--- src/rtl/fdd_pkg.sv ---
// Shared constants, FSM state encoding and helpers for the floppy head sequencer.
package fdd_pkg;

    localparam int NUM_DRIVES = 4;
    localparam int CYL_W      = 7;

    // Default timing for a 20 MHz xclk
    localparam int DEF_MAX_CYL       = 83;
    localparam int DEF_INDEX_PERIOD  = 4000000;
    localparam int DEF_INDEX_WIDTH   = 40000;
    localparam int DEF_SETTLE_CYCLES = 300000;

    typedef enum logic [1:0] {
        IDLE   = 2'd0,
        SETTLE = 2'd1,
        REQ    = 2'd2
    } fdd_state_e;

    // Lowest-numbered slot set in the mask (0 when the mask is empty)
    function automatic logic [1:0] first_active(input logic [NUM_DRIVES-1:0] mask);
        logic [1:0] idx;
        idx = 2'd0;
        for (int i = NUM_DRIVES - 1; i >= 0; i--) begin
            if (mask[i]) idx = 2'(i);
        end
        return idx;
    endfunction

endpackage

--- src/rtl/fdd_sync_edge.sv ---
// Two-flop synchroniser for one asynchronous host/uC line, with edge strobes
// taken between the second stage and a third registered copy.
module fdd_sync_edge #(
    parameter logic RST_VAL = 1'b0
) (
    input  logic xclk,
    input  logic rst,
    input  logic i_d,
    output logic o_q,
    output logic o_rise,
    output logic o_fall
);

    logic r_s1;
    logic r_s2;
    logic r_s3;

    // Synchroniser chain plus delayed copy for edge detection
    always_ff @(posedge xclk or posedge rst) begin
        if (rst) begin
            r_s1 <= RST_VAL;
            r_s2 <= RST_VAL;
            r_s3 <= RST_VAL;
        end else begin
            r_s1 <= i_d;
            r_s2 <= r_s1;
            r_s3 <= r_s2;
        end
    end

    assign o_q    = r_s2;
    assign o_rise = r_s2 & ~r_s3;
    assign o_fall = ~r_s2 & r_s3;

endmodule

--- src/rtl/fdd_head_sequencer.sv ---
// Per-slot head position, motor latch, TRK0/INDEX generation and track-load
// request sequencing for the four emulated floppy drive slots.
//
// state  | meaning
// IDLE   | no head activity pending
// SETTLE | head moved recently; waiting for the settle timer to expire
// REQ    | request presented to the uC, waiting for req_ack
module fdd_head_sequencer
    import fdd_pkg::*;
#(
    parameter int MAX_CYL       = DEF_MAX_CYL,
    parameter int INDEX_PERIOD  = DEF_INDEX_PERIOD,
    parameter int INDEX_WIDTH   = DEF_INDEX_WIDTH,
    parameter int SETTLE_CYCLES = DEF_SETTLE_CYCLES
) (
    input  logic                  xclk,
    input  logic                  rst,
    input  logic [NUM_DRIVES-1:0] sel_n,
    input  logic [NUM_DRIVES-1:0] ena,
    input  logic                  mtr_n,
    input  logic                  dir,
    input  logic                  step_n,
    input  logic                  side,
    output logic [NUM_DRIVES-1:0] trk0_n,
    output logic [NUM_DRIVES-1:0] mtr_on,
    output logic                  index_n,
    output logic                  req_valid,
    output logic [1:0]            req_drive,
    output logic [CYL_W-1:0]      req_cyl,
    output logic                  req_side,
    input  logic                  req_ack
);

    localparam logic [1:0] S_IDLE   = IDLE;
    localparam logic [1:0] S_SETTLE = SETTLE;
    localparam logic [1:0] S_REQ    = REQ;

    localparam logic [CYL_W-1:0] L_MAX_CYL   = CYL_W'(MAX_CYL);
    localparam logic [31:0]      L_SETTLE    = 32'(SETTLE_CYCLES);
    localparam logic [31:0]      L_IDX_LAST  = 32'(INDEX_PERIOD - 1);
    localparam logic [31:0]      L_IDX_WIDTH = 32'(INDEX_WIDTH);

    logic [NUM_DRIVES-1:0] w_sel_q, w_sel_rise, w_sel_fall;
    logic [NUM_DRIVES-1:0] w_ena_q, w_ena_rise, w_ena_fall;
    logic w_mtr_n_q, w_mtr_n_rise, w_mtr_n_fall;
    logic w_dir_q, w_dir_rise, w_dir_fall;
    logic w_step_q, w_step_rise, w_step_fall;
    logic w_side_q, w_side_rise, w_side_fall;

    for (genvar g = 0; g < NUM_DRIVES; g++) begin : g_slot_sync
        fdd_sync_edge #(.RST_VAL(1'b1)) u_sel (
            .xclk(xclk), .rst(rst), .i_d(sel_n[g]),
            .o_q(w_sel_q[g]), .o_rise(w_sel_rise[g]), .o_fall(w_sel_fall[g])
        );
        fdd_sync_edge #(.RST_VAL(1'b0)) u_ena (
            .xclk(xclk), .rst(rst), .i_d(ena[g]),
            .o_q(w_ena_q[g]), .o_rise(w_ena_rise[g]), .o_fall(w_ena_fall[g])
        );
    end

    fdd_sync_edge #(.RST_VAL(1'b1)) u_mtr_n (
        .xclk(xclk), .rst(rst), .i_d(mtr_n),
        .o_q(w_mtr_n_q), .o_rise(w_mtr_n_rise), .o_fall(w_mtr_n_fall)
    );
    fdd_sync_edge #(.RST_VAL(1'b0)) u_dir (
        .xclk(xclk), .rst(rst), .i_d(dir),
        .o_q(w_dir_q), .o_rise(w_dir_rise), .o_fall(w_dir_fall)
    );
    fdd_sync_edge #(.RST_VAL(1'b1)) u_step (
        .xclk(xclk), .rst(rst), .i_d(step_n),
        .o_q(w_step_q), .o_rise(w_step_rise), .o_fall(w_step_fall)
    );
    fdd_sync_edge #(.RST_VAL(1'b0)) u_side (
        .xclk(xclk), .rst(rst), .i_d(side),
        .o_q(w_side_q), .o_rise(w_side_rise), .o_fall(w_side_fall)
    );

    logic [CYL_W-1:0]      r_cyl [NUM_DRIVES];
    logic [NUM_DRIVES-1:0] r_trk0_n;
    logic [NUM_DRIVES-1:0] r_mtr_on;
    logic [31:0]           r_idx_cnt;
    logic                  r_index_n;
    logic [1:0]            r_state;
    logic [31:0]           r_timer;
    logic [1:0]            r_drive;
    logic                  r_pending;
    logic [1:0]            r_pend_drive;
    logic                  r_req_valid;
    logic [1:0]            r_req_drive;
    logic [CYL_W-1:0]      r_req_cyl;
    logic                  r_req_side;

    logic [NUM_DRIVES-1:0] w_active;
    logic [NUM_DRIVES-1:0] w_moved;
    logic                  w_event;
    logic [1:0]            w_first;
    logic                  w_motor_any;

    assign w_active    = ~w_sel_q & w_ena_q;
    assign w_first     = first_active(w_active);
    assign w_motor_any = |(r_mtr_on & w_ena_q);

    // Which active slots actually move on this step (saturated steps do not count)
    always_comb begin
        w_moved = '0;
        for (int i = 0; i < NUM_DRIVES; i++) begin
            if (w_step_rise && w_active[i]) begin
                w_moved[i] = w_dir_q ? (r_cyl[i] != '0) : (r_cyl[i] != L_MAX_CYL);
            end
        end
    end

    assign w_event = (|w_moved) | ((w_side_rise | w_side_fall) & (|w_active));

    // Head position per slot and registered TRK0 indication
    always_ff @(posedge xclk or posedge rst) begin
        if (rst) begin
            for (int i = 0; i < NUM_DRIVES; i++) r_cyl[i] <= '0;
            r_trk0_n <= '0;
        end else begin
            for (int i = 0; i < NUM_DRIVES; i++) begin
                if (w_moved[i]) begin
                    r_cyl[i] <= w_dir_q ? r_cyl[i] - 1'b1 : r_cyl[i] + 1'b1;
                end
                r_trk0_n[i] <= (r_cyl[i] != '0);
            end
        end
    end

    // Motor latch on select falling edge; a disabled slot always reads motor off
    always_ff @(posedge xclk or posedge rst) begin
        if (rst) begin
            r_mtr_on <= '0;
        end else begin
            for (int i = 0; i < NUM_DRIVES; i++) begin
                if (!w_ena_q[i]) r_mtr_on[i] <= 1'b0;
                else if (w_sel_fall[i]) r_mtr_on[i] <= ~w_mtr_n_q;
            end
        end
    end

    // Shared revolution counter; cleared while no motor spins so the next
    // spin-up starts with the index pulse
    always_ff @(posedge xclk or posedge rst) begin
        if (rst) begin
            r_idx_cnt <= '0;
            r_index_n <= 1'b1;
        end else if (!w_motor_any) begin
            r_idx_cnt <= '0;
            r_index_n <= 1'b1;
        end else begin
            r_index_n <= (r_idx_cnt >= L_IDX_WIDTH);
            r_idx_cnt <= (r_idx_cnt == L_IDX_LAST) ? '0 : r_idx_cnt + 1'b1;
        end
    end

    // Track-load request sequencing with settle down-counter
    always_ff @(posedge xclk or posedge rst) begin
        if (rst) begin
            r_state      <= S_IDLE;
            r_timer      <= '0;
            r_drive      <= '0;
            r_pending    <= 1'b0;
            r_pend_drive <= '0;
            r_req_valid  <= 1'b0;
            r_req_drive  <= '0;
            r_req_cyl    <= '0;
            r_req_side   <= 1'b0;
        end else begin
            case (r_state)
                S_IDLE: begin
                    if (w_event) begin
                        r_drive <= w_first;
                        r_timer <= L_SETTLE;
                        r_state <= S_SETTLE;
                    end
                end
                S_SETTLE: begin
                    if (w_event) begin
                        r_drive <= w_first;
                        r_timer <= L_SETTLE;
                    end else if (!w_ena_q[r_drive]) begin
                        r_state <= S_IDLE;
                    end else if (r_timer == '0) begin
                        r_req_drive <= r_drive;
                        r_req_cyl   <= r_cyl[r_drive];
                        r_req_side  <= w_side_q;
                        r_req_valid <= 1'b1;
                        r_state     <= S_REQ;
                    end else begin
                        r_timer <= r_timer - 1'b1;
                    end
                end
                S_REQ: begin
                    if (w_event) begin
                        r_pending    <= 1'b1;
                        r_pend_drive <= w_first;
                    end
                    if (r_req_valid && req_ack) begin
                        r_req_valid <= 1'b0;
                        r_pending   <= 1'b0;
                        if (r_pending || w_event) begin
                            r_drive <= w_event ? w_first : r_pend_drive;
                            r_timer <= L_SETTLE;
                            r_state <= S_SETTLE;
                        end else begin
                            r_state <= S_IDLE;
                        end
                    end
                end
                default: r_state <= S_IDLE;
            endcase
        end
    end

    assign trk0_n    = r_trk0_n;
    assign mtr_on    = r_mtr_on;
    assign index_n   = r_index_n;
    assign req_valid = r_req_valid;
    assign req_drive = r_req_drive;
    assign req_cyl   = r_req_cyl;
    assign req_side  = r_req_side;

endmodule

--- config.mk ---
export PLATFORM = asap7
export DESIGN_NAME = fdd_head_sequencer
export DESIGN_NICKNAME = d
export VERILOG_FILES = /design/src/rtl/fdd_pkg.sv /design/src/rtl/fdd_sync_edge.sv /design/src/rtl/fdd_head_sequencer.sv
export SDC_FILE = /design/constraint.sdc
export NUM_CORES = 1
export LEC_CHECK = 0
export BUFFER_PORTS_ARGS = -buffer_cell BUFx4_ASAP7_75t_R
export CAP_MARGIN = 10
export CORE_MARGIN = 1
export CORE_UTILIZATION = 40
export CORNER = TC
export CTS_BUF_LIST = BUFx8_ASAP7_75t_R BUFx16f_ASAP7_75t_R
export DETAILED_ROUTE_END_ITERATION = 8
export PLACE_DENSITY = 0.62
export RECOVER_POWER = 100
export SYNTH_ARGS = -nofsm -noshare
export SYNTH_HDL_FRONTEND = slang
export SYNTH_SLANG_ARGS = --single-unit
--- constraint.sdc ---
# times in ps, capacitances in fF
create_clock -name xclk -period 1470 [get_ports xclk]
set_input_delay 220.5 -clock xclk [delete_from_list [all_inputs] [get_ports xclk]]
set_output_delay 220.5 -clock xclk [all_outputs]
set_load 0.5 [all_outputs]
==> results of run 1 <==
[stage by stage]
stage	hold slack (ps)	util (%)	cell area (um^2)	cells
floorplan	46.6	-	124	946
global route	42.7	46.7	136	1108
detailed placement	47.2	44.4	129	1076
CTS	41.0	46.8	136	1108
global placement	46.6	44.4	129	1076
finish	41.3	46.7	136	1108
[per-layer routing]
layer	GRT usage, %	up-vias
M7	0	-
M6	0	0
M5	1.75	0
M4	2.27	40
M3	14.8	380
M2	18.6	4629
M1	-	2949
[registers in the layout, summed over array words and instances, names as in the netlist, 7 cells and up]
register	flops
r_idx_cnt	32
r_timer	32
r_cyl	28
req_cyl	7
[where the power goes]
group          total (W)  internal [W]  switching [W]
logic           0.000122     0.0000573      0.0000642
clock network   0.000143     0.0000869      0.0000558
registers       0.000139      0.000112      0.0000277
[layout make-up]
class | count | area [um^2] | share of cell area (%)
Clock buffer | 20 | 5.83 | 4.30
Clock inverter | 12 | 0.962 | 0.710
Inverter | 111 | 4.86 | 3.58
Sequential cell | 149 | 56.5 | 41.7
Timing Repair Buffer | 36 | 3.63 | 2.68
Tap cell | 126 | 3.67 | 2.71
Tie cell | 149 | 6.52 | 4.81
Multi-Input combinational cell | 505 | 53.6 | 39.6
[worst reg2reg max path, delay by kind of cell (launching register included)]
kind	cells	stage delay, ps
and+or+nand+nor	4	358
buffers and inverters	1	126
DFF	1	115
AOI/OAI and AO/OA	2	62
[synthesized netlist by cell type]
| library cell | count | area [um^2] |
|---|---|---|
| TIEHIx1 | 1 | 0.0437 |
| OR4x2 | 1 | 0.117 |
| AND4x1 | 28 | 2.86 |
| BUFx4f | 1 | 0.117 |
| XOR2x2 | 15 | 2.41 |
| OA21x2 | 40 | 4.08 |
| NAND3x1 | 3 | 0.481 |
| OR5x1 | 9 | 1.05 |
| INVx2 | 1 | 0.0583 |
| AND3x2 | 1 | 0.102 |
| OR3x1 | 40 | 3.50 |
| OAI22x1 | 4 | 0.583 |
| NAND2x1 | 64 | 5.60 |
| NOR3x1 | 4 | 0.642 |
| AO32x1 | 4 | 0.467 |
| DFFASRHQNx1 | 149 | 56.5 |
| BUFx3 | 3 | 0.262 |
| AO221x1 | 1 | 0.146 |
| AOI211x1 | 8 | 1.40 |
| OA31x2 | 1 | 0.219 |
| AO211x2 | 3 | 0.700 |
| OA211x2 | 26 | 3.03 |
| FAx1 | 4 | 0.816 |
| AOI21x1 | 3 | 0.350 |
| XNOR2x2 | 22 | 3.53 |
| NOR2x1 | 17 | 1.49 |
| AND2x2 | 29 | 2.54 |
| OAI21x1 | 25 | 2.92 |
| OA22x2 | 2 | 0.292 |
| AND5x1 | 20 | 2.33 |
| BUFx2 | 28 | 2.04 |
| AO21x1 | 37 | 3.24 |
| OR4x1 | 18 | 1.84 |
| OR2x2 | 16 | 1.40 |
| AO22x1 | 5 | 0.656 |
| AOI22x1 | 1 | 0.146 |
| AND3x1 | 54 | 4.72 |
| INVx1 | 110 | 4.81 |
[how the worst max path moves through the flow]
stage               startpoint                         to  slack [ps]  depth (start not counted)
global route               rst  g_slot_sync[2].u_sel.r_s1         691                          3
detailed placement   u_dir.o_q                  req_valid         796                          7
finish                     rst  g_slot_sync[3].u_sel.r_s1         730                          3
global placement     u_dir.o_q                  req_valid         805                          7
CTS                  u_dir.o_q               req_drive[0]         788                          7
floorplan                  rst   g_slot_sync[0].u_sel.o_q         653                          1
[cell families after synthesis]
kind of cell / count (synthesis) / share of synthesized area [%]
AO/OA/AOI/OAI: 160 / 15.5
XOR/XNOR: 37 / 5.05
flip-flops: 149 / 48.1
AND/OR/NAND/NOR: 304 / 24.4
other: 1 / 0.0372
buffers and inverters: 143 / 6.21
adder cells (fa/ha/maj): 4 / 0.695
==> results.md, run 1 <==
- Status: finished, violations left
- Failing checks: capacitance limit, slew limit
- Buf+Inv Stages, Crit Path: 3
- Top Ports: 35
- Mapped Area: 117 um^2
- TNS Setup: 0 ps
- GRT Total Usage: 7.62%
- Hold Path Class: register to register
- Crit-path max FO: 79
- Routed length on M3: 1110 um
- Setup repair bufs after CTS: 0
- CTS resizes: 0
- Slew @ Worst Pin: 628 ps
- Worst setup EP type: async pin
- CP cell instances: BUFx4 -> INVx1 -> BUFx2
- Period utilization: 50.3%
- Reg-to-Reg Start: u_dir.o_q
- Die area: 366 um^2
- Detail Placement HPWL: 1520 um
- Clk slew on worst S/H paths: 13 ps
- Final setup margin: 730 ps
- Via density: 7.22
- Crit start category: input pin
- Post-route ant nets: 0
- Post-Route Skew: 7.31 ps
- Mean Syn Cell Area: 0.147 um^2
- Critical path class: input pin to async pin
- FILL cells: 1494
- Vias in the first global route: 7133
- Final hold vios: 0
- Fin crit period: 740 ps
- P per Cell Area: 2980 nW/um^2
- First-pass GRT wire length: 3580 um
- H-tree depth: 4
- Pin count of the biggest net entering global routing: 80
- Hold wc startpoint: u_side.r_s1
- CTS Buf Count: 17
- Largest delay share family, worst path: buffers and inverters
- Max_slew headroom: -96.3%
- Via count: 7998
- Pre-Repair DR Iteration Count: 4
- # hold bufs at CTS: 0
- R2r endpoint: req_cyl[4]
- Die span in x: 19.1 um
- FF-to-FF setup slack: 787 ps
- VDD IR-drop max: 1410 uV
- Root Buffer: BUFx8
- Number of synthesized register bits: 149
- Total congestion overflow: 0
- Max_cap viols: 1
- Final nets: 988
- GPL Wtd Cong: 0.567
- Uppermost layer routed: M5
- Ant diodes: 0
- Cell variety after synth: 38
- Area Growth Syn to Fin: 15.4%
- Share of cells above drive strength 1: 22.6%
- Worst Path Required: 1489 ps
- Hold EP: u_side.o_q
- CTS tree: built
- Yosys Warn Count: 1
- Leak: 95.3 nW
- Total Routed Length: 2250 um
- Initial core utilization: 40.5%
- Routed wire per std cell: 2.03 um
- CP arrival: 759 ps
- Cells after Synth: 798
- Worst reg2reg path depth: 7
- DRT iter0 DRCs: 317
- M2 wire length: 925 um
- Worst skew pair latency: 80 ps
- CP peak stage delay: 251 ps
- Max Freq: 1350 MHz
- Pre-CTS setup slack: 796 ps
- Placeable core area: 290 um^2
- # rows: 63
- Sequential fraction of the synthesis area: 48.1%
- Most frequent cells in the layout: DFFASRHQNx1, TIEHIx1, INVx1, NAND2x1, AND3x1
- Drt drc: 0
- Number of port buffers: 34
- CTS Sinks: 149
- Clock buffer depth: 2
- Fin. max-slew vios: 152
- Worst Hold Depth: 1
- Design Power: 0.000404 W
- Crit-path slowest cell: INVx1
- RSZ-0062 raised after global routing: false
- DR WL M4: 178 um
- Die height: 19.1 um
- Final setup fails: 0
(Power assumes the default switching activity.)
==> run 2: changes to the inputs <==
--- a/config.mk
+++ b/config.mk
@@ -5,6 +5,7 @@
 export SDC_FILE = /design/constraint.sdc
 export NUM_CORES = 1
 export LEC_CHECK = 0
+export ABC_AREA = 1
 export BUFFER_PORTS_ARGS = -buffer_cell BUFx4_ASAP7_75t_R
 export CAP_MARGIN = 10
 export CORE_MARGIN = 1
@@ -12,7 +13,7 @@
 export CORNER = TC
 export CTS_BUF_LIST = BUFx8_ASAP7_75t_R BUFx16f_ASAP7_75t_R
 export DETAILED_ROUTE_END_ITERATION = 8
-export PLACE_DENSITY = 0.62
+export PLACE_DENSITY = 0.64
 export RECOVER_POWER = 100
 export SYNTH_ARGS = -nofsm -noshare
 export SYNTH_HDL_FRONTEND = slang
==> constraint.sdc (replaced) <==
# times in ps, capacitances in fF
create_clock -name xclk -period 640 [get_ports xclk]
set_input_delay 96 -clock xclk [delete_from_list [all_inputs] [get_ports xclk]]
set_output_delay 96 -clock xclk [all_outputs]
set_load 0.5 [all_outputs]
==> results.md, run 2 <==
- TNS Setup: 0 ps
- Design Power: 0.00110 W
- Area Growth Syn to Fin: 13.2%
- Worst skew pair latency: 80 ps
- Status: finished, violations left
- Number of port buffers: 34
- Main flop type after synthesis: DFFASRHQNx1
- H-tree depth: 4
- Final nets: 1206
- Adder-cell share of the synthesized area: 0.593%
- # rows: 68
- Routed wire per std cell: 1.75 um
- Number of synthesized register bits: 149
- Dominant cells by area after synthesis: DFFASRHQNx1, NAND2x1, OAI21x1, NOR2x1, INVx1
- CP peak stage delay: 84 ps
- Mapped Area: 138 um^2
- Pin count of the biggest net entering global routing: 70
- Via density: 6.52
- Compound-gate portion of the synthesized area: 18.4%
- Critical path class: register to register
- Detail Placement HPWL: 1710 um
- Slew @ Worst Pin: 638 ps
- Die height: 20.5 um
- Largest delay share family, worst path: simple AND/OR/NAND/NOR gates
- Initial core utilization: 40.6%
- Cells after Synth: 1011
- P per Cell Area: 7070 nW/um^2
- Post-route ant nets: 0
- Pre-CTS setup slack: 134 ps
- Via count: 8706
- GPL Wtd Cong: 0.539
- CP cell instances: BUFx2 -> NAND2x1 -> NOR2x1 -> AOI21x1 -> AOI21x1 -> NAND2x1 -> NOR2x1 -> NAND2x1 -> AOI21x1 -> BUFx2 -> NOR3x1 -> NOR2x1
- Failing checks: capacitance limit, slew limit
- Die span in x: 20.5 um
- Clock buffer depth: 2
- Most frequent cells in the layout: INVx1, DFFASRHQNx1, TIEHIx1, NAND2x1, NOR2x1
- Final setup margin: 108 ps
- CTS tree: built
- Mean Syn Cell Area: 0.136 um^2
- Cell variety after synth: 42
- Die area: 422 um^2
- Sequential fraction of the synthesis area: 41.1%
- Vias in the first global route: 7972
- Fin crit period: 532 ps
- Commonest non-fill, non-tap cell in the layout: INVx1
- Leak: 108 nW
- Total congestion overflow: 0
- Yosys Warn Count: 1
- First-pass GRT wire length: 3880 um
- Total Routed Length: 2340 um
- Setup repair bufs after CTS: 0
- Post-layout util: 45.9%
- GRT Total Usage: 6.95%
- VDD IR-drop max: 2870 uV
- Synth top cells by count: INVx1, DFFASRHQNx1, NAND2x1, NOR2x1, OAI21x1
- Most frequent cell after synthesis: INVx1
- Hold Path Class: input pin to register
- Placeable core area: 339 um^2
- Worst setup EP type: register
- Fin. max-slew vios: 70
- CTS Buf Count: 17
- CP arrival: 589 ps
- Pre-Repair DR Iteration Count: 4
- Yosys top cell area share: 41.1%
- Async S/R FF share, synth: 100%
- Max Freq: 1880 MHz
- Period utilization: 83.2%
- Root Buffer: BUFx8
- Max_slew headroom: -99.4%
- Ant diodes: 0
- RSZ-0062 raised after global routing: false
- Post-Route Skew: 6.94 ps
- Leading area contributor after synthesis: DFFASRHQNx1
- Max_cap viols: 1
- Largest registers: r_idx_cnt: 32 flops, r_timer: 32 flops, r_cyl: 28 flops
- Clk slew on worst S/H paths: 14 ps
- CTS resizes: 0
- Buf+Inv Stages, Crit Path: 2
- # hold bufs at CTS: 0
- Final hold vios: 0
- Share of cells above drive strength 1: 17.7%
- Top Ports: 35
- Post-synthesis simple-gate area fraction: 25.5%
- Crit-path max FO: 25
- Xor and xnor area share after synthesis: 5.48%
- Main combinational cell family by area after synthesis: simple AND/OR/NAND/NOR gates
- FILL cells: 1757
- Crit start category: register
- CTS Sinks: 149
- Drt drc: 0
- Crit-path slowest cell: BUFx2
- Worst Path Required: 697 ps
- Final setup fails: 0
- DRT iter0 DRCs: 207
[run 2: logic make-up (layout without fill, tap and decap cells)]
kind of cell	count (synthesis)	in the layout
flops	149	149
buf+inv	214	255
fa+ha+maj	4	4
simple gates	361	361
other cells	1	149
compound gates	235	235
xor+xnor	47	47
[run 2: worst paths after layout]
check,from,cells after the start,slack [ps],endpoint
max,u_dir.o_q,12,108,r_timer[15]
max in group asynchronous,rst,3,160,r_cyl[4]
min,sel_n[2],1,24,g_slot_sync[2].u_sel.r_s1
min reg2reg,u_side.r_s1,1,42,u_side.o_q
min in group asynchronous,rst,2,186,r_idx_cnt[28]
max reg2reg,u_dir.o_q,12,108,r_timer[15]
[run 2: area by class of cell]
cell class                      count  area, um^2  share of cell area, %
Multi-Input combinational cell    647        68.5                   44.0
Inverter                          181        8.16                   5.24
Clock buffer                       19        5.66                   3.63
Clock inverter                     13        2.43                   1.56
Timing Repair Buffer               42        4.07                   2.61
Tie cell                          149        6.52                   4.18
Tap cell                          136        3.97                   2.55
Sequential cell                   149        56.5                   36.3
[run 2: layer usage]
metal / up-vias / track usage, % / wire (um)
M2: 5002 / 16.5 / 982
M3: 243 / 14.0 / 1210
M4: 35 / 1.73 / 116
M1: 3426 / - / -
M5: 0 / 1.59 / 37
M6: 0 / 0 / 0
M7: - / 0 / 0
[run 2: through the flow]
step	hold slack, ps	instance area, um^2	std cells
3_5_place_dp	47.5	148	1304
6_report	24.4	156	1336
3_3_place_gp	46.8	148	1304
2_1_floorplan	46.6	144	1159
4_1_cts	19.7	156	1336
5_1_grt	18.5	156	1336
[run 2: where the power goes]
part / total, W / switching, W / internal [W] / leakage (nW)
sequential: 0.000331 / 0.0000690 / 0.000262 / 24.0
clock: 0.000339 / 0.000139 / 0.000200 / 10.6
combinational: 0.000431 / 0.000238 / 0.000193 / 73.6
==> run 3: changes to the inputs <==
--- a/config.mk
+++ b/config.mk
@@ -5,7 +5,7 @@
 export SDC_FILE = /design/constraint.sdc
 export NUM_CORES = 1
 export LEC_CHECK = 0
-export ABC_AREA = 1
+export ABC_AREA = 0
 export BUFFER_PORTS_ARGS = -buffer_cell BUFx4_ASAP7_75t_R
 export CAP_MARGIN = 10
 export CORE_MARGIN = 1
@@ -13,7 +13,7 @@
 export CORNER = TC
 export CTS_BUF_LIST = BUFx8_ASAP7_75t_R BUFx16f_ASAP7_75t_R
 export DETAILED_ROUTE_END_ITERATION = 8
-export PLACE_DENSITY = 0.64
+export PLACE_DENSITY = 0.62
 export RECOVER_POWER = 100
 export SYNTH_ARGS = -nofsm -noshare
 export SYNTH_HDL_FRONTEND = slang
==> constraint.sdc (replaced) <==
# times in ps, capacitances in fF
create_clock -name xclk -period 490 [get_ports xclk]
set_input_delay 73.5 -clock xclk [delete_from_list [all_inputs] [get_ports xclk]]
set_output_delay 73.5 -clock xclk [all_outputs]
set_load 0.5 [all_outputs]
==> results.md, run 3 (synthesis results as in run 1) <==
- Status: finished, violations left
- Failing checks: capacitance limit, slew limit
- DRT iter0 DRCs: 228
- # rows: 63
- Drt drc: 0
- Worst setup EP type: register
- Crit-path max FO: 17
- Total congestion overflow: 0
- Worst skew pair latency: 79 ps
- Hold Path Class: input pin to register
- Vias in the first global route: 7102
- VDD IR-drop max: 3780 uV
- Clk slew on worst S/H paths: 13 ps
- Ant diodes: 0
- FILL cells: 1476
- Slew @ Worst Pin: 519 ps
- Root Buffer: BUFx8
- TNS Setup: 0 ps
- Final setup margin: 29.2 ps
- First-pass GRT wire length: 3540 um
- Share of cells above drive strength 1: 25.3%
- Pre-Repair DR Iteration Count: 4
- Total Routed Length: 2170 um
- Setup repair bufs after CTS: 0
- Period utilization: 94.0%
- Number of port buffers: 34
- CTS tree: built
- Worst Path Required: 560 ps
- GPL Wtd Cong: 0.553
- Final nets: 1025
- Largest delay share family, worst path: simple AND/OR/NAND/NOR gates
- Area Growth Syn to Fin: 17.7%
- Initial core utilization: 40.5%
- Fin. max-slew vios: 55
- FF-to-FF setup slack: 29 ps
- Design Power: 0.00121 W
- Pre-CTS setup slack: 40.2 ps
- CP peak stage delay: 80 ps
- CTS Buf Count: 17
- Final setup fails: 0
- RSZ-0062 raised after global routing: false
- CTS resizes: 0
- Routed wire per std cell: 1.90 um
- M2 wire length: 903 um
- Post-route ant nets: 0
- Fin crit period: 461 ps
- Max_cap viols: 1
- Placeable core area: 290 um^2
- Crit start category: register
- CTS Sinks: 149
- DR WL M4: 145 um
- Final hold vios: 0
- Critical path class: register to register
- Pin count of the biggest net entering global routing: 55
- Max Freq: 2170 MHz
- Most frequent cells in the layout: DFFASRHQNx1, TIEHIx1, INVx1, NAND2x1, AND3x1
- Die height: 19.1 um
- Via count: 7890
- Buf+Inv Stages, Crit Path: 2
- Die span in x: 19.1 um
- CP arrival: 530 ps
- H-tree depth: 4
- GRT Total Usage: 7.50%
- Crit-path slowest cell: DFFASRHQNx1
- Post-Route Skew: 6.32 ps
- Die area: 366 um^2
- Via density: 6.90
- Largest registers: r_idx_cnt: 32 flops, r_timer: 32 flops, r_cyl: 28 flops
- Detail Placement HPWL: 1570 um
- Clock buffer depth: 2
- Max_slew headroom: -62.2%
- Leak: 98.5 nW
- Top Ports: 35
- P per Cell Area: 8780 nW/um^2
- CP cell instances: AND5x1 -> AND4x1 -> NOR3x1 -> OR5x1 -> BUFx2 -> OA31x2 -> NAND2x1 -> INVx2 -> AO32x1
- Routed length on M3: 1080 um
## run 3: what timing repair did
action	4_1_cts	5_1_grt
hold endpoints to repair	12	0
setup endpoints to repair	0	0
hold buffers	12	0
## run 3: power by group
part           internal, W  total (W)  switching (W)
clock             0.000248   0.000411       0.000163
combinational     0.000190   0.000403       0.000213
sequential        0.000335   0.000400      0.0000652
total             0.000773    0.00121       0.000441
## run 3: metrics by stage
stage                     hold slack [ps]  area (um^2)  utilization, %  cells
after global placement               46.7          131            45.2   1101
after CTS                            10.2          139            47.8   1144
after global routing                 9.46          138            47.6   1144
after detailed placement             46.9          131            45.2   1101
after floorplan                      46.6          124               -    946
final                                12.8          138            47.6   1144
## run 3: layout make-up
cell class	count	area (um^2)	share of cell area, %
Sequential cell	149	56.5	40.9
Multi-Input combinational cell	505	53.6	38.8
Timing Repair Buffer	73	6.56	4.75
Tie cell	149	6.52	4.71
Clock buffer	18	5.48	3.96
Inverter	111	4.87	3.52
Tap cell	126	3.67	2.66
Clock inverter	13	1.05	0.759
## run 3: final timing paths
| kind | startpoint | end | cells past startpoint |
|---|---|---|---|
| min in group asynchronous | rst | r_idx_cnt[4] | 2 |
| max | r_cyl[23] | r_timer[14] | 9 |
| min | req_ack | req_valid | 2 |
| max reg2reg | r_cyl[23] | r_timer[14] | 9 |
| min reg2reg | g_slot_sync[1].u_sel.r_s1 | g_slot_sync[1].u_sel.o_q | 1 |
| max in group asynchronous | rst | index_n | 3 |
## run 3: routing by layer
layer	global-route usage, %	part of all wire, %	up-vias
M7	0	0	-
M6	0	0	0
M5	1.86	1.8	0
M4	1.97	6.7	34
M3	14.7	50	323
M2	18.3	42	4511
M1	-	-	3022
